**src/rtl/ssd_scan_ctrl.sv**
```systemverilog
// Eight-digit common-anode seven-segment scan controller with per-slot anti-ghost blanking,
// frame-synchronous data shadowing, digit masking and leading-zero blanking.
module ssd_scan_ctrl #(
  parameter int unsigned TICK_DIV     = 100000,
  parameter int unsigned BLANK_CYCLES = 4
) (
  input  logic        ssd_scan_clk,
  input  logic        ssd_scan_rst,
  input  logic        ssd_scan_en,
  input  logic [31:0] ssd_scan_data,
  input  logic [7:0]  ssd_scan_digit_en,
  input  logic        ssd_scan_lzb,
  output logic [6:0]  ssd_scan_cc,
  output logic [7:0]  ssd_scan_an,
  output logic [2:0]  ssd_scan_digit,
  output logic        ssd_scan_frame
);

  localparam int unsigned CntW = $clog2(TICK_DIV);
  localparam logic [CntW-1:0] BlankLast = CntW'(BLANK_CYCLES - 1);
  localparam logic [CntW-1:0] SlotLast  = CntW'(TICK_DIV - 1);

  typedef enum logic [1:0] {StOff, StBlank, StShow} state_e;

  state_e          r_state, w_state_nxt;
  logic [CntW-1:0] r_cnt, w_cnt_nxt;
  logic [2:0]      r_idx, w_idx_nxt;
  logic [31:0]     r_shadow, w_shadow_nxt;
  logic [7:0]      r_an, w_an_nxt;
  logic [6:0]      r_cc, w_cc_nxt;
  logic            r_frame, w_frame_nxt;
  logic [3:0]      w_nib;

  function automatic logic [6:0] seg_decode(input logic [3:0] nib);
    logic [6:0] seg;
    case (nib)
      4'h0: seg = 7'b1000000;
      4'h1: seg = 7'b1111001;
      4'h2: seg = 7'b0100100;
      4'h3: seg = 7'b0110000;
      4'h4: seg = 7'b0011001;
      4'h5: seg = 7'b0010010;
      4'h6: seg = 7'b0000010;
      4'h7: seg = 7'b1111000;
      4'h8: seg = 7'b0000000;
      4'h9: seg = 7'b0010000;
      4'hA: seg = 7'b0001000;
      4'hB: seg = 7'b0000011;
      4'hC: seg = 7'b1000110;
      4'hD: seg = 7'b0100001;
      4'hE: seg = 7'b0000110;
      default: seg = 7'b0001110;
    endcase
    return seg;
  endfunction

  // True when nibble i and every more significant nibble are zero.
  function automatic logic upper_zero(input logic [31:0] v, input logic [2:0] i);
    logic z;
    z = 1'b1;
    for (int j = 0; j < 8; j++) begin
      if (j >= int'(i) && v[4*j +: 4] != 4'h0) z = 1'b0;
    end
    return z;
  endfunction

  always_comb begin
    w_state_nxt  = r_state;
    w_cnt_nxt    = r_cnt;
    w_idx_nxt    = r_idx;
    w_shadow_nxt = r_shadow;
    w_frame_nxt  = 1'b0;
    if (!ssd_scan_en) begin
      w_state_nxt = StOff;
      w_cnt_nxt   = '0;
      w_idx_nxt   = '0;
    end else begin
      case (r_state)
        StOff: begin
          w_state_nxt  = StBlank;
          w_cnt_nxt    = '0;
          w_idx_nxt    = '0;
          w_shadow_nxt = ssd_scan_data;
          w_frame_nxt  = 1'b1;
        end
        StBlank: begin
          w_cnt_nxt = r_cnt + CntW'(1);
          if (r_cnt == BlankLast) w_state_nxt = StShow;
        end
        StShow: begin
          if (r_cnt == SlotLast) begin
            w_state_nxt = StBlank;
            w_cnt_nxt   = '0;
            w_idx_nxt   = r_idx + 3'd1;
            if (r_idx == 3'd7) begin
              w_shadow_nxt = ssd_scan_data;
              w_frame_nxt  = 1'b1;
            end
          end else begin
            w_cnt_nxt = r_cnt + CntW'(1);
          end
        end
        default: w_state_nxt = StOff;
      endcase
    end
  end

  // Outputs are derived from the next state so an/cc register on the same edge as the state.
  always_comb begin
    w_an_nxt = 8'hFF;
    w_cc_nxt = 7'h7F;
    w_nib    = w_shadow_nxt[4*w_idx_nxt +: 4];
    if (w_state_nxt == StShow) begin
      w_cc_nxt = seg_decode(w_nib);
      w_an_nxt = ~(8'b1 << w_idx_nxt);
      if (!ssd_scan_digit_en[w_idx_nxt] ||
          (ssd_scan_lzb && w_idx_nxt != 3'd0 && upper_zero(w_shadow_nxt, w_idx_nxt))) begin
        w_an_nxt = 8'hFF;
      end
    end
  end

  always_ff @(posedge ssd_scan_clk) begin
    if (!ssd_scan_rst) begin
      r_state  <= StOff;
      r_cnt    <= '0;
      r_idx    <= '0;
      r_shadow <= '0;
      r_an     <= 8'hFF;
      r_cc     <= 7'h7F;
      r_frame  <= 1'b0;
    end else begin
      r_state  <= w_state_nxt;
      r_cnt    <= w_cnt_nxt;
      r_idx    <= w_idx_nxt;
      r_shadow <= w_shadow_nxt;
      r_an     <= w_an_nxt;
      r_cc     <= w_cc_nxt;
      r_frame  <= w_frame_nxt;
    end
  end

  assign ssd_scan_an    = r_an;
  assign ssd_scan_cc    = r_cc;
  assign ssd_scan_digit = r_idx;
  assign ssd_scan_frame = r_frame;

endmodule

```
**config.mk**
```make
export PLATFORM = ihp-sg13g2
export DESIGN_NAME = ssd_scan_ctrl
export DESIGN_NICKNAME = d
export VERILOG_FILES = /design/src/rtl/ssd_scan_ctrl.sv
export SDC_FILE = /design/constraint.sdc
export NUM_CORES = 1
export LEC_CHECK = 0
export BUFFER_PORTS_ARGS = -buffer_cell sg13g2_buf_4
export CORE_MARGIN = 25
export CORE_UTILIZATION = 40
export CTS_CLUSTER_DIAMETER = 150
export DETAILED_ROUTE_END_ITERATION = 10
export GPL_ROUTABILITY_DRIVEN = 0
export GPL_TIMING_DRIVEN = 0
export RECOVER_POWER = 50
export SYNTH_ARGS = -nofsm -noshare
export SYNTH_HDL_FRONTEND = slang
export SYNTH_SLANG_ARGS = --single-unit
```
**constraint.sdc**
```tcl
create_clock -name ssd_scan_clk -period 2.95 [get_ports ssd_scan_clk]
set_clock_uncertainty 0.1 [all_clocks]
set_input_delay 0.1475 -clock ssd_scan_clk [delete_from_list [all_inputs] [get_ports ssd_scan_clk]]
set_output_delay 0.1475 -clock ssd_scan_clk [all_outputs]
set_load 0.02 [all_outputs]
```
==> After elaboration in Yosys (flattened, before gate mapping) <==
Memories as Yosys holds them, arrays and structs flattened. A register that Yosys moved wholly into a read port is not among the register bits.
Cells that the tools add are included.
{ "word_totals": {"ff_bits": 63, "romBits": 112, "inputBits": 44, "out_inout_bits": 19, "word_cells": 81, "memories": 1} }
{ "classes": {"n_addsub": 2, "n_lt_le_gt_ge": 8, "n_eq_ne": 6, "n_shift": 2, "muxes": 27, "n_bitwise": 3, "reduce_logical": 26} }
{ "mem_list": {"columns": ["memory", "depth", "word_bits", "rd", "rd_ports_with_merged_regs", "write_ports", "line", "source"], "rows": [
  ["(name not given)", 16, 7, 1, 1, 0, "36", "case (nib)"]
]} }
{ "ops": {"columns": ["cell", "n"], "rows": [
  ["32-bit two-way mux", 3],
  ["32-bit one-hot mux with 2 select lines", 1],
  ["17-bit one-hot mux with 3 select lines", 1],
  ["4-bit nonzero test", 8],
  ["32-bit by 6-bit indexed part select with 4-bit output", 1],
  ["17-bit by 1-bit adder with 17-bit output, second input constant", 1],
  ["17-bit equality test, second input constant", 1],
  ["17-bit by 2-bit equality test with 1-bit output, second input constant", 1],
  ["17-bit two-way mux", 1],
  ["1-bit two-way mux", 12],
  ["3-bit greater-or-equal comparator, first input constant", 3],
  ["1-bit logical AND", 9],
  ["8-bit inverter", 1],
  ["1-bit by 3-bit left shift with 8-bit output, first input constant", 1],
  ["1-bit by 3-bit greater-or-equal comparator with 1-bit output, first input constant", 2],
  ["2-bit by 3-bit greater-or-equal comparator with 1-bit output, first input constant", 2],
  ["2-bit two-way mux", 3],
  ["3-bit two-way mux", 2],
  ["2-bit one-hot mux with 3 select lines", 1],
  ["3-bit one-hot mux with 2 select lines", 1],
  ["3-bit nonzero test", 2],
  ["2-bit equality test, second input constant", 2],
  ["3-bit by 4-bit < comparator with 1-bit output, second input constant", 1],
  ["2-bit AND reduction", 2],
  ["10 further kinds", 12]
]} }

==> Longest topological paths before layout <==
Gate-level depths: netlist of run 1.
{ "depth": {"word_depth": 19, "ltp_mapped": 15, "mapped_depth_nobuf": 11} }

==> Worst setup path before layout of run 1 <==
Ideal clock, no wire load.
{ "synth_timing": {"kind": "reg-to-reg", "startpoint": "register r_idx[0], in the netlist ssd_scan_digit[0]", "endpoint": "register r_cc[2], in the netlist ssd_scan_cc[2]", "setup_time_ps": 119, "arrival_ps": 1939, "required_ps": 2731, "path_slack_ps": 792, "stages_incl_launch_ff": 14, "path_buffers": 4, "synth_period_minus_slack_ps": 2158, "cell_sequence": "dfrbpq_1 -> buf_2 -> inv_1 -> nor3_1 -> nand4_1 -> buf_4 -> buf_8 -> and3_1 -> o21ai_1 -> nand4_1 -> a22oi_1 -> buf_8 -> mux2_1 -> a21o_1"} }
{ "synth_between": {"elab_chain_len": 6, "elab_cells_between_ends": 10, "cone_classes": "add/sub (1); eq/ne (1); shift (1); mux (7)"} }
{ "synth_rtl": {"columns": ["element", "line", "source"], "rows": [
  ["start: declaration", "27", "logic [2:0] r_idx, w_idx_nxt;"],
  ["start signal: assignment", "135", "r_idx <= w_idx_nxt;"],
  ["parallel branches: the longest is 5 deep, another holds 3-bit by 1-bit adder with 3-bit output", null, null],
  ["32-bit by 6-bit indexed part select with 4-bit output *", "112", "w_nib = w_shadow_nxt[4*w_idx_nxt +: 4];"],
  ["end: declaration", "30", "logic [6:0] r_cc, w_cc_nxt;"]
]} }
Mark *: on every way between the ends.
A chain may end at the register's enable or synchronous reset.

==> Worst setup path after layout of run 1 <==
{ "layout_timing": {"startpoint": "register r_cnt[11]", "endpoint": "register r_cc[2], in the netlist ssd_scan_cc[2]"} }
{ "layout_between": {"elab_chain_len": 7, "elab_cells_between_ends": 16, "cone_classes": "eq/ne (3); shift (1); mux (10); reduce/logical (2)"} }
{ "layout_rtl": {"columns": ["element", "line", "source"], "rows": [
  ["start: declaration", "26", "logic [CntW-1:0] r_cnt, w_cnt_nxt;"],
  ["start signal: assignment", "134", "r_cnt <= w_cnt_nxt;"],
  ["parallel branches: the longest is 7 deep, another holds 32-bit two-way mux", null, null]
]} }
Several ways; the timed one is not identified.

==> results by group, run 1 <==
Outcome
  • Status: complete, but fails checks
  • Failing checks: max-fanout violations

Power and ir drop
  • Pwr dens: 252 nW/um^2
  • Combinational power share: 8.2%
  • VDD IR max: 4.43 mV
  • Switching share of total power: 17.6%
  • P_int: 2.22 mW
  • Overall Power: 2.69 mW
  • Clk pwr share: 43.6%
  • Sequential share of power: 48.2%
  • LEAKAGE: 627 nW
  • Sw Pwr: 474 uW

Cells and area
  • Area growth syn-to-layout: 33.5%
  • Share of cells above drive strength 1: 11.8%
  • Final nets: 781
  • Antenna cells: 0
  • Commonest non-fill, non-tap cell in the layout: buf_1
  • Commonest cells after routing, fill and taps aside: buf_1, dfrbpq_1, tiehi
  • Non-filler cells, final: 745
  • Final core occ: 54.3%

Setup path
  • R2R depth: 20
  • Crit-path cells: nor3_2 -> and4_1 -> buf_1 -> buf_2 -> nand4_1 -> buf_4 -> buf_4 -> buf_8 -> buf_2 -> and3_1 -> o21ai_1 -> nand4_1 -> a22oi_1 -> buf_1 -> buf_1 -> buf_1 -> buf_1 -> nor2_1 -> a21o_1 -> a21o_1
  • CP bufs+invs: 10
  • CP max-delay cell: dfrbpq_1
  • Slowest stage delay, CP: 0.21 ns
  • Crit path required time: 3.03 ns
  • Most frequent CP cell: buf_1
  • Startpoint Class: flop
  • WP depth: 20
  • CP Capture Type: flop
  • Arrival time of the worst setup path: 2.90 ns
  • Crit path kind: flop to flop
  • Maximum fanout along the worst path: 8
  • Cell family with most CP delay: buffers and inverters

Die
  • Die extent in y: 191 um
  • Initial core utilization: 40.7%
  • Row count: 37
  • Die W: 191 um
  • Die area: 36,700 um^2
  • Core ar.: 19,700 um^2
  • # Taps: 0
  • I/O pins: 63

Drt
  • Drt first pass iters: 5
  • Routed Wire Length: 20,500 um
  • DR WL/cell: 27.5 um
  • DRT antenna net count: 0
  • Residual DRC: 0
  • Via count of the routed design: 4,603
  • DR vias/cell: 6.18
  • 1st-iter DRT viols: 305

STA
  • Max-fanout violation count: 1
  • Setup TNS: 0 ns
  • FMAX: 355 MHz
  • Max-slew violations: 0
  • Least-Margin Pin Slew: 0.430 ns
  • Final worst setup slack: 0.136 ns
  • Tcrit/Tclk final: 95.4%
  • Final setup fails: 0
  • Tmin final: 2.81 ns
  • Final Hold Viols: 0
  • Rel. slew slack: 82.8%

CTS
  • Clock root buffer: buf_8
  • Worst skew pair latency: 0.30 ns
  • CTS tree: built
  • Sink Count: 70
  • Max clock buf depth: 2
  • Cts bufs inserted: 17
  • Clk slew on worst S/H paths: 0.03 ns
  • H-tree depth: 4

Global routing
  • First-pass GRT wire length: 31,200 um
  • Vias in the first global route: 4,583
  • Total GRT Usage: 7.60%
  • Antenna violations before repair: 0
  • Largest net degree at the start of global routing: 17
  • Grt total ovfl: 0

Yosys
  • Total number of yosys warnings: 1
  • Yosys reg bits: 70
  • Post-Synthesis Cells: 530
  • Area of the mapped netlist: 8010 um^2
  • Post-synthesis sequential area ratio: 42.8%
  • Mean Syn Cell Area: 15.1 um^2
  • Cell variety after synth: 34

Placement
  • HPWL after detailed placement: 16,100 um
  • Port Buffers: 60
  • Worst slack, placed: -0.171 ns
  • Cell count after placement: 687

Worst hold path
  • Hold path depth: 5
  • Worst min path class: input port to flop

Run
  • Max Cap Viol: 0
[power groups by stage]
| stage | Clock [mW] | Sequential (mW) | Combinational, mW |
|---|---|---|---|
| floorplan | 0 | 1.30 | 0.118 |
| global placement | 0 | 1.31 | 0.184 |
| detailed placement | 0 | 1.31 | 0.195 |
| CTS | 1.20 | 1.30 | 0.213 |
| global route | 1.23 | 1.30 | 0.238 |
| finish | 1.17 | 1.30 | 0.219 |
[worst paths after layout]
| kind | from | end | slack [ns] |
|---|---|---|---|
| hold reg to reg | r_shadow[0] | r_shadow[0] | 0.20 |
| hold / removal | ssd_scan_data[20] | r_shadow[20] | 0.03 |
| setup / recovery | r_cnt[11] | ssd_scan_cc[2] | 0.14 |
| setup reg to reg | r_cnt[11] | ssd_scan_cc[2] | 0.14 |
[metrics by stage]
step                instance area [um^2]  hold slack, ns
finish                             10700          0.0279
global route                       10700          0.0157
CTS                                10700         0.00834
detailed placement                  9580           0.197
global placement                    9380           0.190
floorplan                           8510           0.179
[what timing repair did]
| item | in CTS | in global routing |
|---|---|---|
| hold buffers | 18 | 0 |
| pin swaps | 3 | 7 |
| setup buffers | 4 | 9 |
| setup endpoints to repair | 7 | 7 |
| hold endpoints to repair | 18 | 0 |
| gates resized for setup | 6 | 8 |
[layer usage]
layer	track usage, %	up-vias	wire, um
Metal1	-	2302	-
Metal5	0	-	155
Metal3	13.0	229	9730
Metal2	17.4	2063	9180
Metal4	0.465	9	1430
[synthesized netlist by cell type]
| library cell | instances | area [um^2] |
|---|---|---|
| xor2_1 | 10 | 145 |
| nor4_2 | 1 | 21.8 |
| inv_1 | 21 | 114 |
| and2_1 | 26 | 236 |
| a221oi_1 | 15 | 218 |
| or4_1 | 13 | 189 |
| nand2b_1 | 2 | 18.1 |
| nor4_1 | 19 | 207 |
| nand3b_1 | 1 | 12.7 |
| nand4_1 | 12 | 131 |
| and3_1 | 11 | 140 |
| and3_2 | 1 | 12.7 |
| nor2_1 | 50 | 363 |
| nand2_2 | 1 | 10.9 |
| nor3_1 | 16 | 145 |
| and4_1 | 5 | 72.6 |
| mux2_1 | 17 | 308 |
| or3_1 | 2 | 25.4 |
| o21ai_1 | 36 | 327 |
| buf_2 | 4 | 36.3 |
| nand2_1 | 32 | 232 |
| xnor2_1 | 5 | 72.6 |
| buf_1 | 36 | 261 |
| dfrbpq_1 | 70 | 3430 |
| nand3_1 | 33 | 299 |
| tiehi | 1 | 7.26 |
| a22oi_1 | 11 | 119 |
| nor2b_1 | 9 | 81.6 |
| and2_2 | 1 | 10.9 |
| buf_4 | 5 | 72.6 |
| or2_1 | 3 | 27.2 |
| a21oi_1 | 47 | 426 |
| buf_8 | 5 | 118 |
| a21o_1 | 9 | 114 |
[registers in the layout, indices dropped and copies added, names as in the netlist]
signal          count
ssd_scan_cc         7
ssd_scan_frame      1
r_shadow           32
ssd_scan_digit      3
ssd_scan_an         8
r_state             2
r_cnt              17
[cell type report]
class	count	area [um^2]
buffer	50	488
clock buffer	17	749
clock inverter	10	54.4
fill	1114	8980
inverter	21	114
multi-input combinational	388	3980
sequential	70	3430
tie	70	508
timing repair buffer	119	1360
[tightest hold or removal path, stage by stage]
cell     delay [ns]
buf_4          0.06
inv_1          0.03
a21oi_1        0.04
nor2_1         0.06
nor2_1         0.04
[kinds of logic (layout without fill, tap and decap cells)]
group,count (synthesis),in the layout,share of synthesized area (%)
compound gates,118,118,15.0
xor+xnor,15,15,2.72
buf+inv,71,217,7.53
flops,70,70,42.8
mux,17,17,3.85
other cells,1,70,0.0907
simple gates,238,238,27.9
Power figures use the tool's default switching activity.
==> run 2: changes to the inputs <==
--- a/config.mk
+++ b/config.mk
@@ -7,11 +7,12 @@
 export LEC_CHECK = 0
 export BUFFER_PORTS_ARGS = -buffer_cell sg13g2_buf_4
 export CORE_MARGIN = 25
-export CORE_UTILIZATION = 40
+export CORE_UTILIZATION = 59
 export CTS_CLUSTER_DIAMETER = 150
 export DETAILED_ROUTE_END_ITERATION = 10
 export GPL_ROUTABILITY_DRIVEN = 0
 export GPL_TIMING_DRIVEN = 0
+export PLACE_DENSITY = 0.83
 export RECOVER_POWER = 50
 export SYNTH_ARGS = -nofsm -noshare
 export SYNTH_HDL_FRONTEND = slang
==> results by group, run 2 (synthesis gave the netlist of run 1 again) <==
CTS
  • Clk slew on worst S/H paths: 0.04 ns
  • Sink Count: 70
  • Max clock buf depth: 2
  • Clock root buffer: buf_4
  • CTS tree: built
  • Worst skew pair latency: 0.34 ns
  • H-tree depth: 4
  • Cts bufs inserted: 17

Run
  • Max Cap Viol: 0

Cells and area
  • Area growth syn-to-layout: 30.9%
  • Non-filler cells, final: 756
  • Commonest cells after routing, fill and taps aside: buf_1, dfrbpq_1, tiehi
  • Commonest non-fill, non-tap cell in the layout: buf_1
  • Top reg by flops: r_shadow
  • Antenna cells: 0
  • Final nets: 792
  • Share of cells above drive strength 1: 12.0%
  • Max FFs per register: 32
  • Post-route cell area: 10,500 um^2

Die
  • I/O pins: 63
  • Core ar.: 13,100 um^2
  • Row count: 30
  • Die extent in y: 166 um
  • # Taps: 0
  • Die W: 166 um
  • Initial core utilization: 61.0%
  • Die area: 27,700 um^2

Setup path
  • Crit path launch: r_cnt[2]
  • Worst R2R End: ssd_scan_cc[3]
  • CP bufs+invs: 8
  • Startpoint Class: flop
  • Most frequent CP cell: nand3_1
  • Crit-path cells: buf_8 -> nand3_1 -> nor4_2 -> buf_4 -> buf_1 -> nand3_1 -> buf_4 -> buf_2 -> a21o_1 -> buf_2 -> a22oi_1 -> nand3_1 -> o21ai_1 -> buf_8 -> buf_1 -> nor2_1 -> a22oi_1 -> nand4_1
  • Worst R2R Start: r_cnt[2]
  • Arrival time of the worst setup path: 2.92 ns
  • Cell family with most CP delay: buffers and inverters
  • Slowest stage delay, CP: 0.24 ns
  • Crit path required time: 3.04 ns
  • CP max-delay cell: o21ai_1
  • R2R depth: 18
  • Crit path kind: flop to flop
  • CP Capture Type: flop
  • R2r setup slk: 0.12 ns
  • Maximum fanout along the worst path: 8

STA
  • Final Hold Viols: 0
  • Tmin final: 2.83 ns
  • Max-fanout violation count: 1
  • Tcrit/Tclk final: 95.9%
  • FMAX: 353 MHz
  • Max-slew violations: 0
  • Least-Margin Pin Slew: 0.422 ns
  • Rel. slew slack: 83.2%
  • Final setup fails: 0

Placement
  • Dpl cell area: 9580 um^2
  • Cell count after placement: 687
  • HPWL after detailed placement: 16,100 um
  • Port Buffers: 60

Power and ir drop
  • Clk pwr share: 31.6%
  • P_int: 1.82 mW
  • LEAKAGE: 243 nW
  • Sequential share of power: 58.2%
  • Sw Pwr: 411 uW
  • Switching share of total power: 18.5%
  • VDD IR max: 2.55 mV
  • Combinational power share: 10.2%
  • Pwr dens: 213 nW/um^2

Global routing
  • Vias in the first global route: 4,680
  • Antenna violations before repair: 0
  • Grt total ovfl: 0
  • Metal4 Use GR: 0.605%
  • Total GRT Usage: 10.2%
  • Metal2 GRT Util: 26.0%
  • Metal3 Resource Use GR: 15.4%
  • Grt peak-use layer: Metal2
  • Largest net degree at the start of global routing: 17
  • First-pass GRT wire length: 32,600 um

Drt
  • Residual DRC: 0
  • Routed Wire Length: 21,100 um
  • 1st-iter DRT viols: 505
  • Drt first pass iters: 5
  • Via count of the routed design: 4,942
  • DR WL/cell: 27.9 um
  • DR vias/cell: 6.54
  • DRT antenna net count: 0

Worst hold path
  • Hold Startpoint: ssd_scan_data[23]
  • Worst min path class: input port to flop
  • Hold path depth: 3
  • Hold path endpoint: r_shadow[23]

Outcome
  • Status: complete, but fails checks
  • Failing checks: max-fanout violations
## run 2: changes by cell type in the layout (fill, tap and decap cells not counted), sizes merged
cell         change
buf              +5
dlygate4sd3      +6
## run 2: final cells by class
cell class / count / area [um^2]
Multi-Input combinational cell: 388 / 3990
Sequential cell: 70 / 3430
Fill cell: 519 / 2640
Timing Repair Buffer: 131 / 1510
Tie cell: 70 / 508
Buffer: 49 / 481
Clock buffer: 17 / 392
Inverter: 21 / 114
Clock inverter: 10 / 54.4
## run 2: worst max-delay path by stage
stage	end	cells past startpoint	slack, ns
detailed placement	ssd_scan_cc[1]	18	-0.30
global placement	ssd_scan_cc[1]	13	0.36
finish	ssd_scan_cc[3]	18	0.12
CTS	ssd_scan_cc[1]	17	0.01
floorplan	ssd_scan_cc[2]	13	0.79
global route	ssd_scan_cc[3]	21	-0.01
## run 2: repair_timing
action | 4_1_cts | 5_1_grt
resized for setup | 9 | 11
endpoints found under the hold margin | 24 | 0
hold buffers | 24 | 0
setup buffers | 7 | 12
pin swaps | 4 | 12
setup endpoints to repair | 7 | 7
## run 2: metal layers
layer | vias to the layer above | routed length [um]
Metal4 | 13 | 2030
Metal1 | 2325 | -
Metal2 | 2248 | 9970
Metal3 | 356 | 8990
Metal5 | - | 73
## run 2: worst min-delay path, delay by kind of cell
kind | cells | cell delay, ns
and+or+nand+nor | 1 | 0.08
muxes | 1 | 0.15
buffers and inverters | 1 | 0.06
## run 2: stage by stage
stage / setup TNS [ns] / utilization, % / power [mW] / setup WS, ns / hold slack, ns
after CTS: 0 / 80.1 / 2.22 / 0.00982 / 0.00723
after global placement: 0 / 71.5 / 1.49 / 0.357 / 0.191
final: 0 / 79.9 / 2.23 / 0.121 / 0.0328
after detailed placement: -1.32 / 73.0 / 1.50 / -0.304 / 0.198
after global routing: -0.0126 / 79.9 / 2.29 / -0.0126 / 0.00497
after floorplan: 0 / - / 1.42 / 0.792 / 0.179
## run 2: power by group through the flow
| stage | sequential, mW | combinational (mW) | clock, mW |
|---|---|---|---|
| final | 1.30 | 0.228 | 0.704 |
| after global routing | 1.30 | 0.247 | 0.748 |
| after CTS | 1.29 | 0.218 | 0.709 |
| after detailed placement | 1.31 | 0.194 | 0 |
| after global placement | 1.31 | 0.181 | 0 |
| after floorplan | 1.30 | 0.118 | 0 |
==> run 3: changes to the inputs <==
--- a/config.mk
+++ b/config.mk
@@ -7,12 +7,12 @@
 export LEC_CHECK = 0
 export BUFFER_PORTS_ARGS = -buffer_cell sg13g2_buf_4
 export CORE_MARGIN = 25
-export CORE_UTILIZATION = 59
+export CORE_UTILIZATION = 63
 export CTS_CLUSTER_DIAMETER = 150
 export DETAILED_ROUTE_END_ITERATION = 10
 export GPL_ROUTABILITY_DRIVEN = 0
 export GPL_TIMING_DRIVEN = 0
-export PLACE_DENSITY = 0.83
+export PLACE_DENSITY = 0.88
 export RECOVER_POWER = 50
 export SYNTH_ARGS = -nofsm -noshare
 export SYNTH_HDL_FRONTEND = slang
==> constraint.sdc (replaced) <==
create_clock -name ssd_scan_clk -period 3.5 [get_ports ssd_scan_clk]
set_clock_uncertainty 0.1 [all_clocks]
set_input_delay 0.175 -clock ssd_scan_clk [delete_from_list [all_inputs] [get_ports ssd_scan_clk]]
set_output_delay 0.175 -clock ssd_scan_clk [all_outputs]
set_load 0.02 [all_outputs]
==> results by group, run 3 (synthesis gave the netlist of run 1 again) <==
Outcome
  • Status: complete, but fails checks
  • Failing checks: max-fanout violations

STA
  • Tmin final: 3.21 ns
  • Tcrit/Tclk final: 91.8%
  • Final setup fails: 0
  • Setup TNS: 0 ns
  • Final Hold Viols: 0
  • Rel. slew slack: 82.2%
  • Max-slew violations: 0
  • Max-fanout violation count: 1
  • Least-Margin Pin Slew: 0.447 ns
  • RSZ-0062 raised after global routing: false
  • FMAX: 311 MHz

Power and ir drop
  • VDD IR max: 1.81 mV
  • Overall Power: 1.87 mW
  • LEAKAGE: 202 nW
  • Pwr dens: 184 nW/um^2

Die
  • Die area: 26,500 um^2
  • Die W: 163 um
  • Die extent in y: 163 um
  • Initial core utilization: 65.3%
  • Core ar.: 12,300 um^2
  • # Taps: 0
  • Row count: 29
  • I/O pins: 63

CTS
  • Clock root buffer: buf_4
  • Post-CTS setup buffers: 0
  • Worst skew pair latency: 0.34 ns
  • Sink Count: 70
  • Cts bufs inserted: 17
  • H-tree depth: 4
  • Clk slew on worst S/H paths: 0.03 ns
  • Max clock buf depth: 2
  • CTS tree: built

Drt
  • Residual DRC: 0
  • DRT antenna net count: 0
  • Drt first pass iters: 5
  • Via count of the routed design: 4,944
  • DR WL/cell: 28.7 um
  • Routed Wire Length: 21,000 um
  • 1st-iter DRT viols: 494
  • DR vias/cell: 6.77

Placement
  • Port Buffers: 60
  • HPWL after detailed placement: 16,000 um

Setup path
  • Cell family with most CP delay: buffers and inverters
  • CP bufs+invs: 8
  • Startpoint Class: flop
  • Slowest stage delay, CP: 0.23 ns
  • Crit path required time: 3.61 ns
  • CP max-delay cell: a22oi_1
  • Arrival time of the worst setup path: 3.32 ns
  • CP Capture Type: flop
  • Most frequent CP cell: buf_1
  • Crit-path cells: nor2_1 -> and4_1 -> buf_1 -> buf_1 -> nand4_1 -> buf_1 -> buf_1 -> buf_8 -> buf_1 -> and3_1 -> o21ai_1 -> nand4_1 -> a22oi_1 -> buf_8 -> buf_1 -> and2_2 -> a21oi_1 -> o21ai_1
  • Crit path kind: flop to flop
  • Maximum fanout along the worst path: 8

Global routing
  • Total GRT Usage: 10.9%
  • Grt total ovfl: 0
  • First-pass GRT wire length: 32,400 um
  • Vias in the first global route: 4,666
  • Largest net degree at the start of global routing: 17
  • Antenna violations before repair: 0

Worst hold path
  • Worst min path class: input port to flop

Cells and area
  • Share of cells above drive strength 1: 10.4%
  • Area growth syn-to-layout: 26.8%
  • Antenna cells: 0
  • Final nets: 766
  • Max FFs per register: 32
  • Commonest cells after routing, fill and taps aside: buf_1, dfrbpq_1, tiehi
  • Top reg by flops: r_shadow
  • Commonest non-fill, non-tap cell in the layout: buf_1

Run
  • Max Cap Viol: 0
-- run 3: layout make-up --
type                    instances  area (um^2)
repair buffers                104         1200
multi-input cells             388         3980
tie cells                      70          508
flip-flops and latches         70         3430
clock inverters                10         54.4
fillers                       475         2110
plain buffers                  50          481
clock buffers                  17          392
inverters                      21          114
-- run 3: path summary, 6_finish.rpt --
kind / startpoint / endpoint / slack (ns) / cells past startpoint
max: r_cnt[5] / ssd_scan_cc[1] / 0.29 / 18
min: ssd_scan_data[27] / r_shadow[27] / 0.01 / 5
max reg2reg: r_cnt[5] / ssd_scan_cc[1] / 0.29 / 18
min reg2reg: r_shadow[19] / r_shadow[19] / 0.23 / 2
-- run 3: metrics by stage --
step / setup slack (ns) / instances / area, um^2 / hold slack [ns] / utilization [%]
after floorplan: 1.34 / 599 / 8510 / 0.179 / -
after global placement: 0.921 / 659 / 9380 / 0.194 / 76.5
after detailed placement: 0.285 / 687 / 9580 / 0.204 / 78.1
after CTS: 0.263 / 730 / 10300 / 0.000606 / 83.9
after global routing: 0.0850 / 730 / 10200 / 0.000743 / 82.8
final: 0.286 / 730 / 10200 / 0.0148 / 82.8
-- run 3: worst reg2reg max path: stages, from the launching register on --
cell and delay (ns):
dfrbpq_1 0.21, nor2_1 0.18, and4_1 0.20, buf_1 0.10, buf_1 0.20, nand4_1 0.19
buf_1 0.17, buf_1 0.20, buf_8 0.13, buf_1 0.15, and3_1 0.14, o21ai_1 0.13
nand4_1 0.15, a22oi_1 0.23, buf_8 0.13, buf_1 0.15, and2_2 0.16, a21oi_1 0.08
o21ai_1 0.09
-- run 3: metal layers --
layer | part of all wire, % | vias to the layer above | track usage (%) | routed length, um
Metal2 | 44 | 2230 | 26.6 | 9300
Metal3 | 44 | 407 | 16.9 | 9130
Metal1 | - | 2281 | - | -
Metal4 | 11 | 26 | 1.48 | 2370
Metal5 | 0.72 | - | 0 | 151
-- run 3: repair_timing --
action / 4_1_cts / 5_1_grt
resized for setup: 0 / 2
hold buffers: 16 / 0
endpoints found under the hold margin: 16 / 0
endpoints found under the setup margin: 0 / 3
-- run 3: where the power goes --
group          switching (mW)  internal [mW]
Clock                   0.239          0.353
Combinational          0.0962         0.0859
Sequential            0.00799           1.08
Total                   0.343           1.52
